$ cat config.mk
export PLATFORM = asap7
export DESIGN_NAME = gray_seq_ctrl
export DESIGN_NICKNAME = d
export VERILOG_FILES = /design/src/rtl/gray_seq_ctrl.sv
export SDC_FILE = /design/constraint.sdc
export NUM_CORES = 1
export LEC_CHECK = 0
export BUFFER_PORTS_ARGS = -buffer_cell BUFx4_ASAP7_75t_R
export CORE_MARGIN = 1
export CORE_UTILIZATION = 55
export CORNER = BC
export DETAILED_ROUTE_END_ITERATION = 16
export GPL_TIMING_DRIVEN = 0
export HOLD_SLACK_MARGIN = 2.0
export MAX_ROUTING_LAYER = M5
export PLACE_DENSITY_LB_ADDON = 0.05
export REMOVE_ABC_BUFFERS = 1
export SYNTH_ARGS = -nofsm -noshare
export SYNTH_HDL_FRONTEND = slang
export SYNTH_SLANG_ARGS = --single-unit
export TNS_END_PERCENT = 5
$ cat constraint.sdc
# times in ps, capacitances in fF
create_clock -name clk -period 200 [get_ports clk]
set_input_delay 60 -clock clk [delete_from_list [all_inputs] [get_ports clk]]
set_output_delay 60 -clock clk [all_outputs]
set_load 1 [all_outputs]
$ cat src/rtl/gray_seq_ctrl.sv
// gray_seq_ctrl: steps a 4-bit reflected Gray code forward or backward
// for a latched number of steps, with pause (hold) and a done pulse.
//
// Ports:
//   clk     - clock, all state changes on posedge
//   reset   - asynchronous active-low reset
//   start   - run request, sampled only in IDLE
//   dir     - 0 forward Gray order, 1 reverse; latched with start
//   len     - step count, 0 means 16; latched with start
//   hold    - pause stepping while 1 (ignored in IDLE)
//   out     - current Gray code (registered)
//   busy    - 1 in RUN or PAUSE
//   paused  - 1 in PAUSE only
//   done    - one-cycle pulse after the final step
//   idx     - binary position of out (only with GRAY_SEQ_CTRL_IDX_EN)
//
// Parameter IDLE_CLR: 1 = out returns to 0000 on the edge after done.
// Optional feature macro: GRAY_SEQ_CTRL_IDX_EN adds the idx output.

module gray_seq_ctrl #(
    parameter bit IDLE_CLR = 1'b0
) (
    input  logic       clk,
    input  logic       reset,
    input  logic       start,
    input  logic       dir,
    input  logic [3:0] len,
    input  logic       hold,
    output logic [3:0] out,
    output logic       busy,
    output logic       paused,
`ifdef GRAY_SEQ_CTRL_IDX_EN
    output logic       done,
    output logic [3:0] idx
`else
    output logic       done
`endif
);

    typedef enum logic [1:0] {
        IDLE  = 2'd0,
        RUN   = 2'd1,
        PAUSE = 2'd2
    } state_t;

    function automatic logic [3:0] g2b(input logic [3:0] g);
        logic [3:0] b;
        b[3] = g[3];
        for (int i = 2; i >= 0; i--) begin
            b[i] = b[i+1] ^ g[i];
        end
        return b;
    endfunction

    function automatic logic [3:0] b2g(input logic [3:0] b);
        return b ^ (b >> 1);
    endfunction

    state_t     state;
    state_t     state_nx;
    logic [3:0] out_nx;
    logic [4:0] rem;
    logic [4:0] rem_nx;
    logic       dir_q;
    logic       dir_nx;
    logic       done_nx;
    logic [3:0] pos;
    logic [3:0] pos_step;

    // Stepping is done in the binary domain, which wraps naturally
    // at both ends of the Gray sequence.
    assign pos      = g2b(out);
    assign pos_step = dir_q ? (pos - 4'd1) : (pos + 4'd1);

    assign busy   = (state != IDLE);
    assign paused = (state == PAUSE);

    always_ff @(posedge clk or negedge reset) begin
        if (!reset) begin
            state <= IDLE;
        end else begin
            state <= state_nx;
        end
    end

    always_comb begin
        state_nx = state;
        out_nx   = out;
        rem_nx   = rem;
        dir_nx   = dir_q;
        done_nx  = 1'b0;
        unique case (state)
            IDLE: begin
                // A start in the done cycle takes priority over the clear,
                // so the new run begins from the final code.
                if (start) begin
                    dir_nx   = dir;
                    rem_nx   = (len == 4'd0) ? 5'd16 : {1'b0, len};
                    state_nx = RUN;
                end else if (IDLE_CLR && done) begin
                    out_nx = 4'b0000;
                end
            end
            RUN, PAUSE: begin
                if (hold) begin
                    state_nx = PAUSE;
                end else begin
                    out_nx = b2g(pos_step);
                    rem_nx = rem - 5'd1;
                    if (rem == 5'd1) begin
                        done_nx  = 1'b1;
                        state_nx = IDLE;
                    end else begin
                        state_nx = RUN;
                    end
                end
            end
            default: state_nx = IDLE;
        endcase
    end

    always_ff @(posedge clk or negedge reset) begin
        if (!reset) begin
            out   <= 4'b0000;
            rem   <= 5'd0;
            dir_q <= 1'b0;
            done  <= 1'b0;
        end else begin
            out   <= out_nx;
            rem   <= rem_nx;
            dir_q <= dir_nx;
            done  <= done_nx;
        end
    end

`ifdef GRAY_SEQ_CTRL_IDX_EN
    always_ff @(posedge clk or negedge reset) begin
        if (!reset) begin
            idx <= 4'd0;
        end else begin
            idx <= g2b(out_nx);
        end
    end
`endif

endmodule

$ cat asap7_excerpts/config.mk
# Some lines of asap7/config.mk
# A value set with ?= is a default, which the design's own settings replace.
export DONT_USE_CELLS          = *x1p*_ASAP7* *xp*_ASAP7*
export DONT_USE_CELLS          += SDF* ICG*
export IO_PLACER_H             ?= M4
export IO_PLACER_V             ?= M5
export MIN_ROUTING_LAYER       ?= M2
export MIN_CLK_ROUTING_LAYER   ?= M4
export MAX_ROUTING_LAYER       ?= M7
$ cat asap7_excerpts/tech.lef
# Some lines of asap7/lef/asap7_tech_1x_201209.lef
LAYER M1
  TYPE ROUTING ;
  DIRECTION VERTICAL ;
  PITCH 0.036 ;
  WIDTH 0.018 ;
END M1
LAYER M2
  TYPE ROUTING ;
  DIRECTION HORIZONTAL ;
  WIDTH 0.018 ;
  PITCH 0.045 0.036 ;
END M2
LAYER M3
  TYPE ROUTING ;
  DIRECTION VERTICAL ;
  PITCH 0.036 ;
  WIDTH 0.018 ;
END M3
LAYER M4
  TYPE ROUTING ;
  DIRECTION HORIZONTAL ;
  PITCH 0.048 ;
  WIDTH 0.024 ;
END M4
LAYER M5
  TYPE ROUTING ;
  DIRECTION VERTICAL ;
  PITCH 0.048 ;
  WIDTH 0.024 ;
END M5
LAYER M6
  TYPE ROUTING ;
  DIRECTION HORIZONTAL ;
  PITCH 0.064 ;
  WIDTH 0.032 ;
END M6
LAYER M7
  TYPE ROUTING ;
  DIRECTION VERTICAL ;
  PITCH 0.064 ;
  WIDTH 0.032 ;
  TYPE ROUTING ;
  DIRECTION VERTICAL ;
END M7
# Some lines of asap7/lef/asap7sc7p5t_28_R_1x_220121a.lef
SITE asap7sc7p5t
  CLASS CORE ;
  SIZE 0.054 BY 0.270 ;
END asap7sc7p5t
$ cat asap7_excerpts/setRC.tcl
# Some lines of asap7/setRC.tcl
# kohm/um and fF/um, for estimates until the routed wires are extracted.
set_layer_rc -layer M2 -resistance 4.62311E-02 -capacitance 1.84542E-01
set_layer_rc -layer M3 -resistance 3.63251E-02 -capacitance 1.53955E-01
set_layer_rc -layer M4 -resistance 2.03083E-02 -capacitance 1.89434E-01
set_layer_rc -layer M5 -resistance 1.93005E-02 -capacitance 1.71593E-01
set_layer_rc -layer M6 -resistance 1.18619E-02 -capacitance 1.76146E-01
set_layer_rc -layer M7 -resistance 1.25311E-02 -capacitance 1.47030E-01
set_wire_rc -signal -resistance 3.23151E-02 -capacitance 1.73323E-01
set_wire_rc -clock -resistance 5.13971E-02 -capacitance 1.44549E-01
$ cat asap7_excerpts/cells.lib
/* An excerpt, not the whole library; the values are those that the flow read. It holds, for a
   selection of cell families, the type with the most instances after synthesis of the first run. It
   also covers part of the worst setup path after layout of the first run. Delay tables are given
   for some arcs of that path. Where several tables fit an arc's edges, the slowest sets its delay;
   tables that set no delay on this path are left out. All files have the units and conditions of
   the first. Other cells, attributes and tables are omitted. */
/* asap7/lib/NLDM/asap7sc7p5t_AO_RVT_FF_nldm_211120.lib.gz */
library (asap7sc7p5t_AO_RVT_FF_nldm_211120) {
  delay_model : table_lookup;
  capacitive_load_unit (1,ff);
  leakage_power_unit : "1pW";
  time_unit : "1ps";
  voltage_unit : "1V";
  nom_temperature : 0;
  nom_voltage : 0.77;
  operating_conditions (PVT_0P77V_0C) {
    process : 1;
    temperature : 0;
    voltage : 0.77;
  }
  cell (AO21x1_ASAP7_75t_R) {
    area : 0.08748;
    leakage_power () {
      value : 82.0151;
    }
    pin (Y) {
      direction : output;
      function : "(A1 * A2) + (B)";
      max_capacitance : 46.08;
    }
    pin (A1) {
      direction : input;
      capacitance : 0.620008;
    }
    pin (A2) {
      direction : input;
      capacitance : 0.634173;
    }
    pin (B) {
      direction : input;
      capacitance : 0.634463;
    }
  }
}
/* asap7/lib/NLDM/asap7sc7p5t_INVBUF_RVT_FF_nldm_220122.lib.gz */
library (asap7sc7p5t_INVBUF_RVT_FF_nldm_211120) {
  lu_table_template (delay_template_7x7_x1) {
    variable_1 : input_net_transition;
    variable_2 : total_output_net_capacitance;
  }
  cell (BUFx3_ASAP7_75t_R) {
    area : 0.08748;
    pin (Y) {
      direction : output;
      function : "A";
      max_capacitance : 92.16;
      timing () {
        related_pin : "A";
        timing_sense : positive_unate;
        timing_type : combinational;
        cell_fall (delay_template_7x7_x1) {
          index_1 ("5, 10, 20, 40, 80, 160, 320");
          index_2 ("1.44, 2.88, 5.76, 11.52, 23.04, 46.08, 92.16");
          values ( \
            "12.1753, 13.7857, 16.5021, 21.2998, 30.376, 48.2728, 83.9723", \
            "13.7892, 15.4008, 18.1104, 22.91, 31.9999, 49.9048, 85.5989", \
            "16.8735, 18.4813, 21.196, 26.0084, 35.091, 52.977, 88.6855", \
            "21.4569, 23.1935, 26.0286, 30.9357, 40.0614, 57.9568, 93.6266", \
            "27.9178, 29.7985, 32.795, 37.8172, 47.0131, 64.9496, 100.498", \
            "36.7644, 38.8452, 42.1467, 47.4446, 56.6964, 74.5096, 110.114", \
            "49.6091, 51.953, 55.6697, 61.3955, 71.0156, 88.8578, 124.479" \
          );
        }
      }
    }
    pin (A) {
      direction : input;
      capacitance : 0.693513;
    }
  }
  cell (INVx1_ASAP7_75t_R) {
    area : 0.04374;
    leakage_power () {
      value : 32.6162;
    }
    pin (Y) {
      direction : output;
      function : "!A";
      max_capacitance : 46.08;
    }
    pin (A) {
      direction : input;
      capacitance : 0.683716;
    }
  }
}
/* asap7/lib/NLDM/asap7sc7p5t_SIMPLE_RVT_FF_nldm_211120.lib.gz */
library (asap7sc7p5t_SIMPLE_RVT_FF_nldm_250407) {
  lu_table_template (delay_template_7x7) {
    variable_1 : input_net_transition;
    variable_2 : total_output_net_capacitance;
  }
  cell (AND3x1_ASAP7_75t_R) {
    area : 0.08748;
    cell_leakage_power : 64.4823;
    leakage_power () {
      value : 64.4823;
    }
    pin (Y) {
      direction : output;
      function : "(A * B * C)";
      max_capacitance : 46.08;
    }
    pin (A) {
      direction : input;
      capacitance : 0.653322;
    }
    pin (B) {
      direction : input;
      capacitance : 0.612447;
    }
    pin (C) {
      direction : input;
      capacitance : 0.645417;
    }
  }
  cell (NOR2x1_ASAP7_75t_R) {
    area : 0.08748;
    cell_leakage_power : 45.8729;
    leakage_power () {
      value : 45.8729;
    }
    pin (Y) {
      direction : output;
      function : "(!A * !B)";
      max_capacitance : 46.08;
    }
    pin (A) {
      direction : input;
      capacitance : 1.08944;
    }
    pin (B) {
      direction : input;
      capacitance : 1.10419;
    }
  }
  cell (OR4x1_ASAP7_75t_R) {
    area : 0.10206;
    pin (Y) {
      direction : output;
      function : "(A) + (B) + (C) + (D)";
      max_capacitance : 46.08;
      timing () {
        related_pin : "C";
        timing_sense : positive_unate;
        timing_type : combinational;
        cell_fall (delay_template_7x7) {
          index_1 ("5, 10, 20, 40, 80, 160, 320");
          index_2 ("0.72, 1.44, 2.88, 5.76, 11.52, 23.04, 46.08");
          values ( \
            "25.011, 27.8934, 32.5978, 40.5182, 54.6336, 81.568, 134.871", \
            "25.9044, 28.7735, 33.4832, 41.4054, 55.5268, 82.4623, 135.765", \
            "27.6714, 30.5369, 35.2469, 43.1719, 57.2928, 84.2386, 137.544", \
            "30.6466, 33.6204, 38.3894, 46.3987, 60.5524, 87.5018, 140.802", \
            "35.292, 38.3431, 43.2666, 51.441, 65.8672, 92.9728, 146.29", \
            "43.4682, 46.7068, 51.8352, 60.2463, 74.8031, 102.075, 155.58", \
            "58.0273, 61.5575, 67.1063, 75.9418, 90.8791, 118.162, 171.656" \
          );
        }
      }
    }
    pin (A) {
      direction : input;
      capacitance : 0.65693;
    }
    pin (B) {
      direction : input;
      capacitance : 0.613645;
    }
    pin (C) {
      direction : input;
      capacitance : 0.612334;
    }
    pin (D) {
      direction : input;
      capacitance : 0.630443;
    }
  }
  cell (XNOR2x1_ASAP7_75t_R) {
    area : 0.17496;
    pin (Y) {
      direction : output;
      function : "(A * B) + (!A * !B)";
      max_capacitance : 46.08;
      timing () {
        related_pin : "A";
        timing_sense : positive_unate;
        timing_type : combinational;
        when : "B";
        cell_fall (delay_template_7x7) {
          index_1 ("5, 10, 20, 40, 80, 160, 320");
          index_2 ("0.72, 1.44, 2.88, 5.76, 11.52, 23.04, 46.08");
          values ( \
            "13.1358, 14.6932, 17.6057, 23.2657, 34.5973, 57.3855, 103.153", \
            "14.6472, 16.2286, 19.1849, 24.8991, 36.2777, 59.0627, 104.8", \
            "17.2066, 18.868, 21.9076, 27.699, 39.0877, 61.912, 107.66", \
            "21.1143, 22.8167, 25.9073, 31.7179, 43.1767, 66.0301, 111.758", \
            "26.4482, 28.2472, 31.4364, 37.3874, 48.8697, 71.6387, 117.391", \
            "33.6623, 35.6837, 39.1145, 45.1784, 56.6723, 79.5041, 125.073", \
            "43.6505, 45.9236, 49.7268, 56.0381, 67.6362, 90.4178, 136.161" \
          );
        }
      }
    }
    pin (A) {
      direction : input;
      capacitance : 1.68122;
    }
    pin (B) {
      direction : input;
      capacitance : 1.69924;
    }
  }
}
/* asap7/lib/NLDM/asap7sc7p5t_SEQ_RVT_FF_nldm_220123.lib */
library (asap7sc7p5t_SEQ_RVT_FF_nldm_220123) {
  cell (DFFASRHQNx1_ASAP7_75t_R) {
    area : 0.37908;
    leakage_power () {
      value : 190.671;
    }
    pin (QN) {
      direction : output;
      function : "IQN";
      max_capacitance : 46.08;
    }
    pin (CLK) {
      direction : input;
      capacitance : 0.503152;
    }
    pin (D) {
      direction : input;
      capacitance : 0.623429;
    }
    pin (RESETN) {
      direction : input;
      capacitance : 0.802909;
    }
    pin (SETN) {
      direction : input;
      capacitance : 1.16446;
    }
    ff (IQN,IQNN) {
      clear : "!SETN";
      clocked_on : "CLK";
      next_state : "!D";
      preset : "!RESETN";
    }
  }
}
Cells and area after synthesis of the first run, for the excerpt's cell types
cells by type
  cell                           count  area of all instances (sq um)
  DFFASRHQNx1                    13     4.928
  INVx1                          12     0.525
  AO21x1                         9      0.787
  AND3x1                         6      0.525
  NOR2x1                         5      0.437
  XNOR2x1                        2      0.350
  OR4x1                          2      0.204
  types not in the excerpt (16)  34     4.010
  all cells                      83     11.766

Worst setup path after layout of the first run, arc by arc
With extracted wires. A load is pins plus wire; the timer also models wire resistance, so a delay can differ from the table's value at that load.

start of the path
  path type = register to register
  clock arrival at the launching flip-flop = 31.5 ps

arcs
  cell         timing arc  transitions   wire delay to the input (ps)  input transition (ps)  load capacitance (fF)  cell delay (ps)
  DFFASRHQNx1  CLK to QN   rise to fall  0.0                           19.0                   3.49                   52.7
  BUFx3        A to Y      fall to fall  0.3                           30.7                   4.60                   22.5
  XNOR2x1      A to Y      fall to fall  0.4                           12.2                   8.65                   30.1
  OR2x6        B to Y      fall to fall  2.6                           46.0                   3.56                   27.0
  OR4x1        C to Y      fall to fall  0.3                           9.6                    1.74                   29.6
  XNOR2x1      B to Y      fall to rise  0.1                           15.5                   1.09                   10.7

at the end point
  arrival = 208.0 ps
  data required time = 220.0 ps
  slack = 12.1 ps

==> flow_metrics.env, run 1 <==
export IMPL_wl_m2_um=77
export IMPL_grt_max_degree=14
export IMPL_worst_pin_slew_ps=57.4
export IMPL_slew_viol_final=0
export IMPL_rsz0062_at_grt="no"
export IMPL_routed_wl_m4_um=22
export IMPL_tns_ps=0
export IMPL_layout_setup_ws_ps=12.1
export IMPL_clk_insertion_delay_late_ps=32
export IMPL_status="complete, no violations"
export IMPL_dpl_cell_count=140
export IMPL_cts_buffers_inserted=3
export IMPL_reg2regPathDepth=5
export IMPL_place_ws_ps=13.7
export IMPL_dieArea_um2=43.9
export IMPL_avgSynthCellArea_um2=0.142
export IMPL_core_um2=19.8
export IMPL_synth_top_area_share_pct=41.9
export IMPL_drv_cap=0
export IMPL_fin_skew_ps=2.09
export IMPL_clk_pin_slew_ps=19
export IMPL_clock_path_buffers=2
export IMPL_synthCells=83
export IMPL_root_buffer="BUFx2"
export IMPL_p_leak_nw=7.89
export IMPL_rows=16
export IMPL_max_freq_ghz=5.32
export IMPL_dr_pass1_iters=2
export IMPL_wl_per_cell_um=1.45
export IMPL_wl_m3_um=101
export IMPL_worstPathRequired_ps=220
export IMPL_diodes=0
export IMPL_crit_type="reg2reg"
export IMPL_top_layer="M5"
export IMPL_synth_flop_cell="DFFASRHQNx1"
export IMPL_worst_r2r_setup_slack_ps=12
export IMPL_synthArstFlopShare_pct=100
export IMPL_initial_utilization_pct=59.3
export IMPL_setup_viol=0
export IMPL_nNetsFinal=126
export IMPL_synthTopCellsByCount="13 x DFFASRHQNx1, 12 x INVx1, 9 x AO21x1"
export IMPL_grt_pass1_vias=772
export IMPL_h_tree_depth=1
export IMPL_ys_seq_elements=13
export IMPL_vdd_drop_max_v=0.0166
export IMPL_die_h_um=6.63
export IMPL_port_buffers=15
export IMPL_hold_viol=0
export IMPL_area_growth_pct=30.7
export IMPL_drt_iter0_drc=30
export IMPL_tritoncts="done"
export IMPL_r2r_end="out[3]$_DFFE_PN0P_"
export IMPL_vias_per_cell=6.11
export IMPL_die_w_um=6.63
export IMPL_slew_headroom_pct=82.1
export IMPL_drive_gt1_share_pct=31.0
export IMPL_ys_warn_count=1
export IMPL_cts_hold_buf=0
export IMPL_final_min_clock_period_ps=188
export IMPL_layoutNonFillerInstCount=148
export IMPL_boundaryPins=16
export IMPL_grtUsageTotal_pct=8.84
export IMPL_yosys_area_top_type="DFFASRHQNx1"
export IMPL_gp_congestion=0.520
export IMPL_ys_types=23
export IMPL_powerDensity_nw_per_um2=52900
export IMPL_finalPower_uw=813
export IMPL_routed_wl_um=215
export IMPL_grt_pass1_wl_um=357
export IMPL_finalCritPeriodShare_pct=94.0
export IMPL_min_path_type="in2async"
export IMPL_netlist_top_cells_area="DFFASRHQNx1 42%, AO21x1 6.7%, AO22x1 5.6%"
export IMPL_synth_most_common_cell="DFFASRHQNx1"
export IMPL_globalRoute_totalOverflow=0
export IMPL_dpl_hpwl_um=158
export IMPL_ant_nets=0
export IMPL_critPathMaxFanout=9
export IMPL_arrival_ps=208
export IMPL_syn_cell_area_um2=11.8
export IMPL_cp_start_kind="flop"
export IMPL_num_vias=905
export IMPL_seq_area_frac_synth_pct=41.9
export IMPL_drc=0
export IMPL_cts_sinks=13
export IMPL_cp_end_kind="flop"
export IMPL_reg2reg_from="state[0]$_DFFE_PN0P_"
==> registers in the layout, summed over array words and instances (netlist names) <==
name,flops
state,2
done,1
rem,5
out,4
dir_q,1
==> metrics by stage <==
step / area (µm²) / hold slack [ps] / utilization, %
2_1_floorplan: 12.0 / 41.4 / -
3_3_place_gp: 14.5 / 43.5 / 72.9
3_5_place_dp: 14.5 / 44.6 / 72.9
4_1_cts: 15.4 / 26.9 / 77.6
5_1_grt: 15.4 / 25.8 / 77.6
6_report: 15.4 / 26.4 / 77.6
==> routing by layer <==
metal	vias up	global-route usage, %
M5	0	4.42
M3	77	12.2
M4	16	1.37
M7	-	-
M6	0	-
M2	478	15.6
M1	334	-
==> repair_timing <==
action                                  in CTS  in global routing
endpoints found under the setup margin       1                  0
setup buffers                                4                  0
resized for setup                            0                  0
==> where the power goes <==
| part | leakage [nW] | switching (mW) | internal [mW] |
|---|---|---|---|
| clock | 0.359 | 0.0341 | 0.0538 |
| sequential | 1.48 | 0.0508 | 0.165 |
| combinational | 6.05 | 0.221 | 0.288 |
==> how the worst max path moves through the flow <==
stage | start | endpoint | cells past startpoint
CTS | out[0]$_DFFE_PN0P_ | out[0] | 2
detailed placement | state[1]$_DFFE_PN0P_ | out[3]$_DFFE_PN0P_ | 4
global placement | state[1]$_DFFE_PN0P_ | out[3]$_DFFE_PN0P_ | 4
floorplan | state[1]$_DFFE_PN0P_ | out[3]$_DFFE_PN0P_ | 4
finish | state[0]$_DFFE_PN0P_ | out[3]$_DFFE_PN0P_ | 5
global route | state[0]$_DFFE_PN0P_ | out[3]$_DFFE_PN0P_ | 5
==> cell families after synthesis <==
| kind of cell | after synthesis | share of synthesized area [%] |
|---|---|---|
| and+or+nand+nor | 29 | 23.2 |
| AOI/OAI and AO/OA | 20 | 19.2 |
| buffers and inverters | 14 | 6.94 |
| DFF | 13 | 41.9 |
| xor gates and xnor gates | 6 | 8.43 |
| other | 1 | 0.372 |
==> placed cells by master, fill, tap and decap left out, drive strengths merged, types with 2 or more instances in the layout <==
master,synthesis,routed
OR4,2,2
AND3,6,6
AND4,3,3
OA21,2,2
OR3,3,3
NAND2,3,3
AO21,9,9
INV,12,12
BUF,2,23
AO22,5,5
DFFASRHQN,13,13
XNOR2,5,5
AND2,5,5
NOR2,5,5
TIEHI,1,13
==> worst max-delay path, stage by stage, from the launching register on <==
cell and delay [ps]:
DFFASRHQNx1 53, BUFx3 22, XNOR2x1 30, OR2x6 27, OR4x1 30, XNOR2x1 11
==> final cells by class <==
cell class / count / area (µm²)
fill: 96 / 4.45
tie: 13 / 0.569
sequential: 13 / 4.93
tap: 32 / 0.933
clock buffer: 4 / 0.452
multi-input combinational: 55 / 5.98
inverter: 12 / 0.525
timing repair buffer: 19 / 2.00
Power figures use the tool's default switching activity.
==> run 2: changes to the inputs <==
--- a/config.mk
+++ b/config.mk
@@ -7,7 +7,7 @@
 export LEC_CHECK = 0
 export BUFFER_PORTS_ARGS = -buffer_cell BUFx4_ASAP7_75t_R
 export CORE_MARGIN = 1
-export CORE_UTILIZATION = 55
+export CORE_UTILIZATION = 40
 export CORNER = BC
 export DETAILED_ROUTE_END_ITERATION = 16
 export GPL_TIMING_DRIVEN = 0
==> run 2 against run 1 <==
Against the previous run: routed wire length is 3.3% lower; critical path depth did not move; combinational power shrank 2%; sequential share of layout area is 0.30 points lower; register-to-register slack got worse by 2 ps; clock power about the same; flip-flop and latch count unchanged; clock skew grew 0.17 ps; via count down 4.5%; largest power group unchanged; highest routed layer unchanged.
==> flow_metrics.env, run 2 (synthesis gave the netlist of run 1 again) <==
export IMPL_status="complete, no violations"
export IMPL_vias_per_cell=5.57
export IMPL_die_h_um=7.42
export IMPL_globalRoute_totalOverflow=0
export IMPL_tns_ps=0
export IMPL_clock_path_buffers=2
export IMPL_cts_hold_buf=0
export IMPL_rows=19
export IMPL_slew_viol_final=0
export IMPL_ant_nets=0
export IMPL_arrival_ps=210
export IMPL_cp_end_kind="flop"
export IMPL_p_leak_nw=7.79
export IMPL_powerDensity_nw_per_um2=51900
export IMPL_port_buffers=15
export IMPL_max_freq_ghz=5.27
export IMPL_critPathMaxFanout=9
export IMPL_cts_buffers_inserted=3
export IMPL_die_w_um=7.42
export IMPL_rsz0062_at_grt="no"
export IMPL_root_buffer="BUFx2"
export IMPL_dieArea_um2=55.1
export IMPL_cp_startpoint="state[0]$_DFFE_PN0P_"
export IMPL_h_tree_depth=1
export IMPL_worstPathRequired_ps=220
export IMPL_hold_viol=0
export IMPL_min_path_type="in2async"
export IMPL_finalCritPeriodShare_pct=95.0
export IMPL_grt_pass1_vias=820
export IMPL_drc=0
export IMPL_final_min_clock_period_ps=190
export IMPL_crit_type="reg2reg"
export IMPL_grt_pass1_wl_um=365
export IMPL_largest_reg_flops=5
export IMPL_routed_wl_um=208
export IMPL_diodes=0
export IMPL_clk_insertion_delay_late_ps=31
export IMPL_reg2reg_from="state[0]$_DFFE_PN0P_"
export IMPL_top_regs="rem: 5 flops, out: 4 flops, state: 2 flops"
export IMPL_gp_congestion=0.505
export IMPL_mostFrequentLayoutCells="15 x BUFx4, 13 x DFFASRHQNx1, 13 x TIEHIx1"
export IMPL_cp_start_kind="flop"
export IMPL_core_um2=27.4
export IMPL_grt_max_degree=14
export IMPL_initial_utilization_pct=42.9
export IMPL_drive_gt1_share_pct=31.6
export IMPL_dr_pass1_iters=2
export IMPL_postLayoutCoreUtil_pct=56.6
export IMPL_nNetsFinal=127
export IMPL_fin_skew_ps=2.27
export IMPL_num_vias=864
export IMPL_regMostFlops="rem"
export IMPL_area_growth_pct=32.0
export IMPL_vdd_drop_max_v=0.0155
export IMPL_cts_sinks=13
export IMPL_drv_cap=0
export IMPL_tritoncts="done"
export IMPL_clk_pin_slew_ps=19
export IMPL_worst_pin_slew_ps=53.3
export IMPL_wl_per_cell_um=1.34
export IMPL_boundaryPins=16
export IMPL_slew_headroom_pct=83.3
export IMPL_grtUsageTotal_pct=6.48
export IMPL_setup_viol=0
export IMPL_final_common_cell="BUFx4"
export IMPL_reg2regPathDepth=5
export IMPL_drt_iter0_drc=28
export IMPL_dpl_hpwl_um=156
-- run 2: routing by layer --
layer | routed length [µm] | GRT usage, % | vias up
M1 | - | - | 336
M2 | 86 | 12.3 | 460
M3 | 95 | 8.62 | 51
M4 | 16 | 1.45 | 17
M5 | 9 | 2.29 | 0
M6 | 0 | - | 0
M7 | 0 | - | -
-- run 2: power by group --
group,internal [mW],leakage [nW],switching (mW)
combinational,0.285,5.95,0.214
clock,0.0538,0.359,0.0341
sequential,0.165,1.48,0.0528
-- run 2: worst paths after layout --
path,to,slack [ps]
worst min register to register,rem[4]$_DFFE_PN0P_,45
worst max register to register,out[3]$_DFFE_PN0P_,10
min in group clk,rem[4]$_DFFE_PN0P_,45
worst min-delay path,dir_q$_DFFE_PN0P_,27
max in group asynchronous,rem[2]$_DFFE_PN0P_,160
worst max-delay path,out[3]$_DFFE_PN0P_,10
-- run 2: final cells by class --
class,count,area (µm²)
clock buffer,4,0.452
tie,13,0.569
multi-input combinational,55,5.98
tap,38,1.11
fill,161,11.9
timing repair buffer,20,1.97
inverter,12,0.525
sequential,13,4.93
-- run 2: through the flow --
stage               worst slack [ps]  hold WS (ps)  area [µm²]  std cells  power (mW)
finish                          10.1          26.8        15.5        155       0.805
global route                    6.54          25.5        15.5        155       0.837
floorplan                       23.6          41.4        12.0         93       0.605
CTS                             11.6          26.8        15.5        155       0.807
global placement                16.1          44.1        14.6        146       0.688
detailed placement              16.2          44.7        14.6        146       0.690
-- run 2: critical path, cell delays in order, from the launching register on --
cell and delay [ps]:
DFFASRHQNx1 56, BUFx3 24, XNOR2x1 30, OR2x6 26, OR4x1 30, XNOR2x1 10
-- run 2: repair_timing --
item / in CTS / in global routing
setup endpoints to repair: 1 / 0
endpoints found under the hold margin: 0 / 0
gates resized for setup: 0 / 0
setup buffers: 5 / 0
==> run 3: changes to the inputs <==
==> constraint.sdc (replaced) <==
# times in ps, capacitances in fF
create_clock -name clk -period 180 [get_ports clk]
set_input_delay 54 -clock clk [delete_from_list [all_inputs] [get_ports clk]]
set_output_delay 54 -clock clk [all_outputs]
set_load 1 [all_outputs]
==> run 3 against run 2 <==
Against the previous run: worst setup slack got worse by 8.6 ps; sequential power is 9.6% higher; critical path depth decreased by 2; critical endpoint is now busy; largest cell class unchanged; highest routed layer unchanged.
==> flow_metrics.env, run 3 (synthesis gave the netlist of run 1 again) <==
export IMPL_status="complete, no violations"
export IMPL_powerDensity_nw_per_um2=58200
export IMPL_dpl_cell_count=146
export IMPL_cp_num_buf_inv=2
export IMPL_drc=0
export IMPL_multi_input_area_um2=6.04
export IMPL_min_path_type="in2async"
export IMPL_routed_wl_um=204
export IMPL_clk_pin_slew_ps=19
export IMPL_power_frac_comb_pct=63.3
export IMPL_area_growth_pct=33.8
export IMPL_hold_viol=0
export IMPL_worstPathRequired_ps=126
export IMPL_mostFrequentLayoutCells="13 x DFFASRHQNx1, 13 x TIEHIx1, 12 x BUFx4"
export IMPL_fin_hold_ws_ps=20.8
export IMPL_clock_path_buffers=2
export IMPL_n_fill_cell=159
export IMPL_rows=19
export IMPL_initial_utilization_pct=42.9
export IMPL_cts_buffers_inserted=3
export IMPL_h_tree_depth=1
export IMPL_vdd_drop_max_v=0.0233
export IMPL_crit_chain="BUFx3, NAND2x1, BUFx4f"
export IMPL_ant_nets=0
export IMPL_crit_family="flip-flops"
export IMPL_largest_reg_flops=5
export IMPL_power_switching_share_pct=37.2
export IMPL_arrival_ps=125
export IMPL_rsz0062_at_grt="yes"
export IMPL_port_buffers=15
export IMPL_die_h_um=7.42
export IMPL_crit_slowest_cell="DFFASRHQNx1"
export IMPL_grt_pass1_wl_um=361
export IMPL_cp_end_kind="primary output"
export IMPL_p_int_uw=575
export IMPL_grt_pass1_vias=811
export IMPL_worst_pin_slew_ps=37.6
export IMPL_final_min_clock_period_ps=179
export IMPL_num_vias=861
export IMPL_finalCritPeriodShare_pct=99.2
export IMPL_slew_viol_final=0
export IMPL_drt_iter0_drc=15
export IMPL_critPathMaxFanout=4
export IMPL_layoutNonFillerInstCount=155
export IMPL_gp_congestion=0.505
export IMPL_grtUsageTotal_pct=6.34
export IMPL_cts_sinks=13
export IMPL_regMostFlops="rem"
export IMPL_nNetsFinal=127
export IMPL_vias_per_cell=5.55
export IMPL_diodes=0
export IMPL_p_leak_nw=8.05
export IMPL_tritoncts="done"
export IMPL_setup_viol=0
export IMPL_fin_skew_ps=2.27
export IMPL_globalRoute_totalOverflow=0
export IMPL_slew_headroom_pct=88.3
export IMPL_switchingPower_uw=341
export IMPL_drv_cap=0
export IMPL_root_buffer="BUFx2"
export IMPL_wl_per_cell_um=1.32
export IMPL_max_freq_ghz=5.60
export IMPL_crit_type="reg2out"
export IMPL_dr_pass1_iters=2
export IMPL_drive_gt1_share_pct=33.3
export IMPL_boundaryPins=16
export IMPL_final_seq_area_um2=4.93
export IMPL_clock_power_share_pct=10.7
export IMPL_die_w_um=7.42
export IMPL_cp_start_kind="flop"
export IMPL_core_um2=27.4
export IMPL_dpl_hpwl_um=156
export IMPL_slowest_delay_ps=49
export IMPL_grt_max_degree=14
export IMPL_top_regs="rem: 5 flops, out: 4 flops, state: 2 flops"
export IMPL_dieArea_um2=55.1
export IMPL_clk_insertion_delay_late_ps=31
export IMPL_sequentialPowerShare_pct=26.1
[run 3: cell types whose count changed in the layout (fill, tap and decap cells not counted)]
| cell | previous run | this run |
|---|---|---|
| AND2x4 | 0 | 1 |
| BUFx4f | 0 | 2 |
| INVx1 | 12 | 10 |
| INVx2 | 0 | 2 |
| BUFx3 | 5 | 4 |
| BUFx6f | 0 | 2 |
| AND2x2 | 5 | 4 |
| BUFx4 | 15 | 12 |
[run 3: area by class of cell]
cell class              instances  area share, %
flip-flops and latches         13           31.3
clock buffers                   4           2.87
well taps                      38           7.04
multi-input cells              55           38.3
repair buffers                 20           13.3
inverters                      12           3.52
tie cells                      13           3.61
[run 3: worst paths after layout]
| kind | start | end | slack [ps] | cells past startpoint |
|---|---|---|---|---|
| setup / recovery | state[1]$_DFFE_PN0P_ | busy | 1 | 3 |
| hold / removal | reset | dir_q$_DFFE_PN0P_ | 21 | 1 |
| setup reg to reg | state[0]$_DFFE_PN0P_ | rem[0]$_DFFE_PN0P_ | 7 | 5 |
| hold reg to reg | rem[4]$_DFFE_PN0P_ | rem[4]$_DFFE_PN0P_ | 45 | 1 |
| max in group asynchronous | reset | rem[2]$_DFFE_PN0P_ | 145 | 1 |
| min in group clk | dir | dir_q$_DFFE_PN0P_ | 39 | 2 |
[run 3: what timing repair did]
action | 4_1_cts | 5_1_grt
pin swaps | 0 | 3
hold buffers | 0 | 0
setup buffers | 4 | 1
gates resized for setup | 3 | 4
setup endpoints to repair | 5 | 5
[run 3: routing by layer]
layer	track usage, %	share of wire (%)	routed length (µm)
M2	12.0	43	87
M3	8.35	46	93
M4	1.45	6.4	13
M5	2.29	4.4	9
M6	-	0	0
M7	-	0	0
[run 3: through the flow]
step	TNS (ps)	total power [mW]	setup slack, ps	area, µm²	utilization, %
floorplan	0	0.673	3.63	12.0	-
global placement	-3.94	0.765	-3.94	14.6	53.4
detailed placement	-3.81	0.767	-3.81	14.6	53.4
CTS	-0.981	0.902	-0.981	15.6	56.8
global route	-4.02	0.953	-3.68	15.7	57.4
finish	0	0.917	1.50	15.7	57.4
[run 3: power groups by stage]
stage | Combinational (mW) | Sequential [mW] | Clock (mW)
after floorplan | 0.422 | 0.251 | 0
after CTS | 0.564 | 0.238 | 0.100
after detailed placement | 0.506 | 0.261 | 0
after global placement | 0.504 | 0.260 | 0
final | 0.580 | 0.239 | 0.0977
after global routing | 0.605 | 0.244 | 0.104
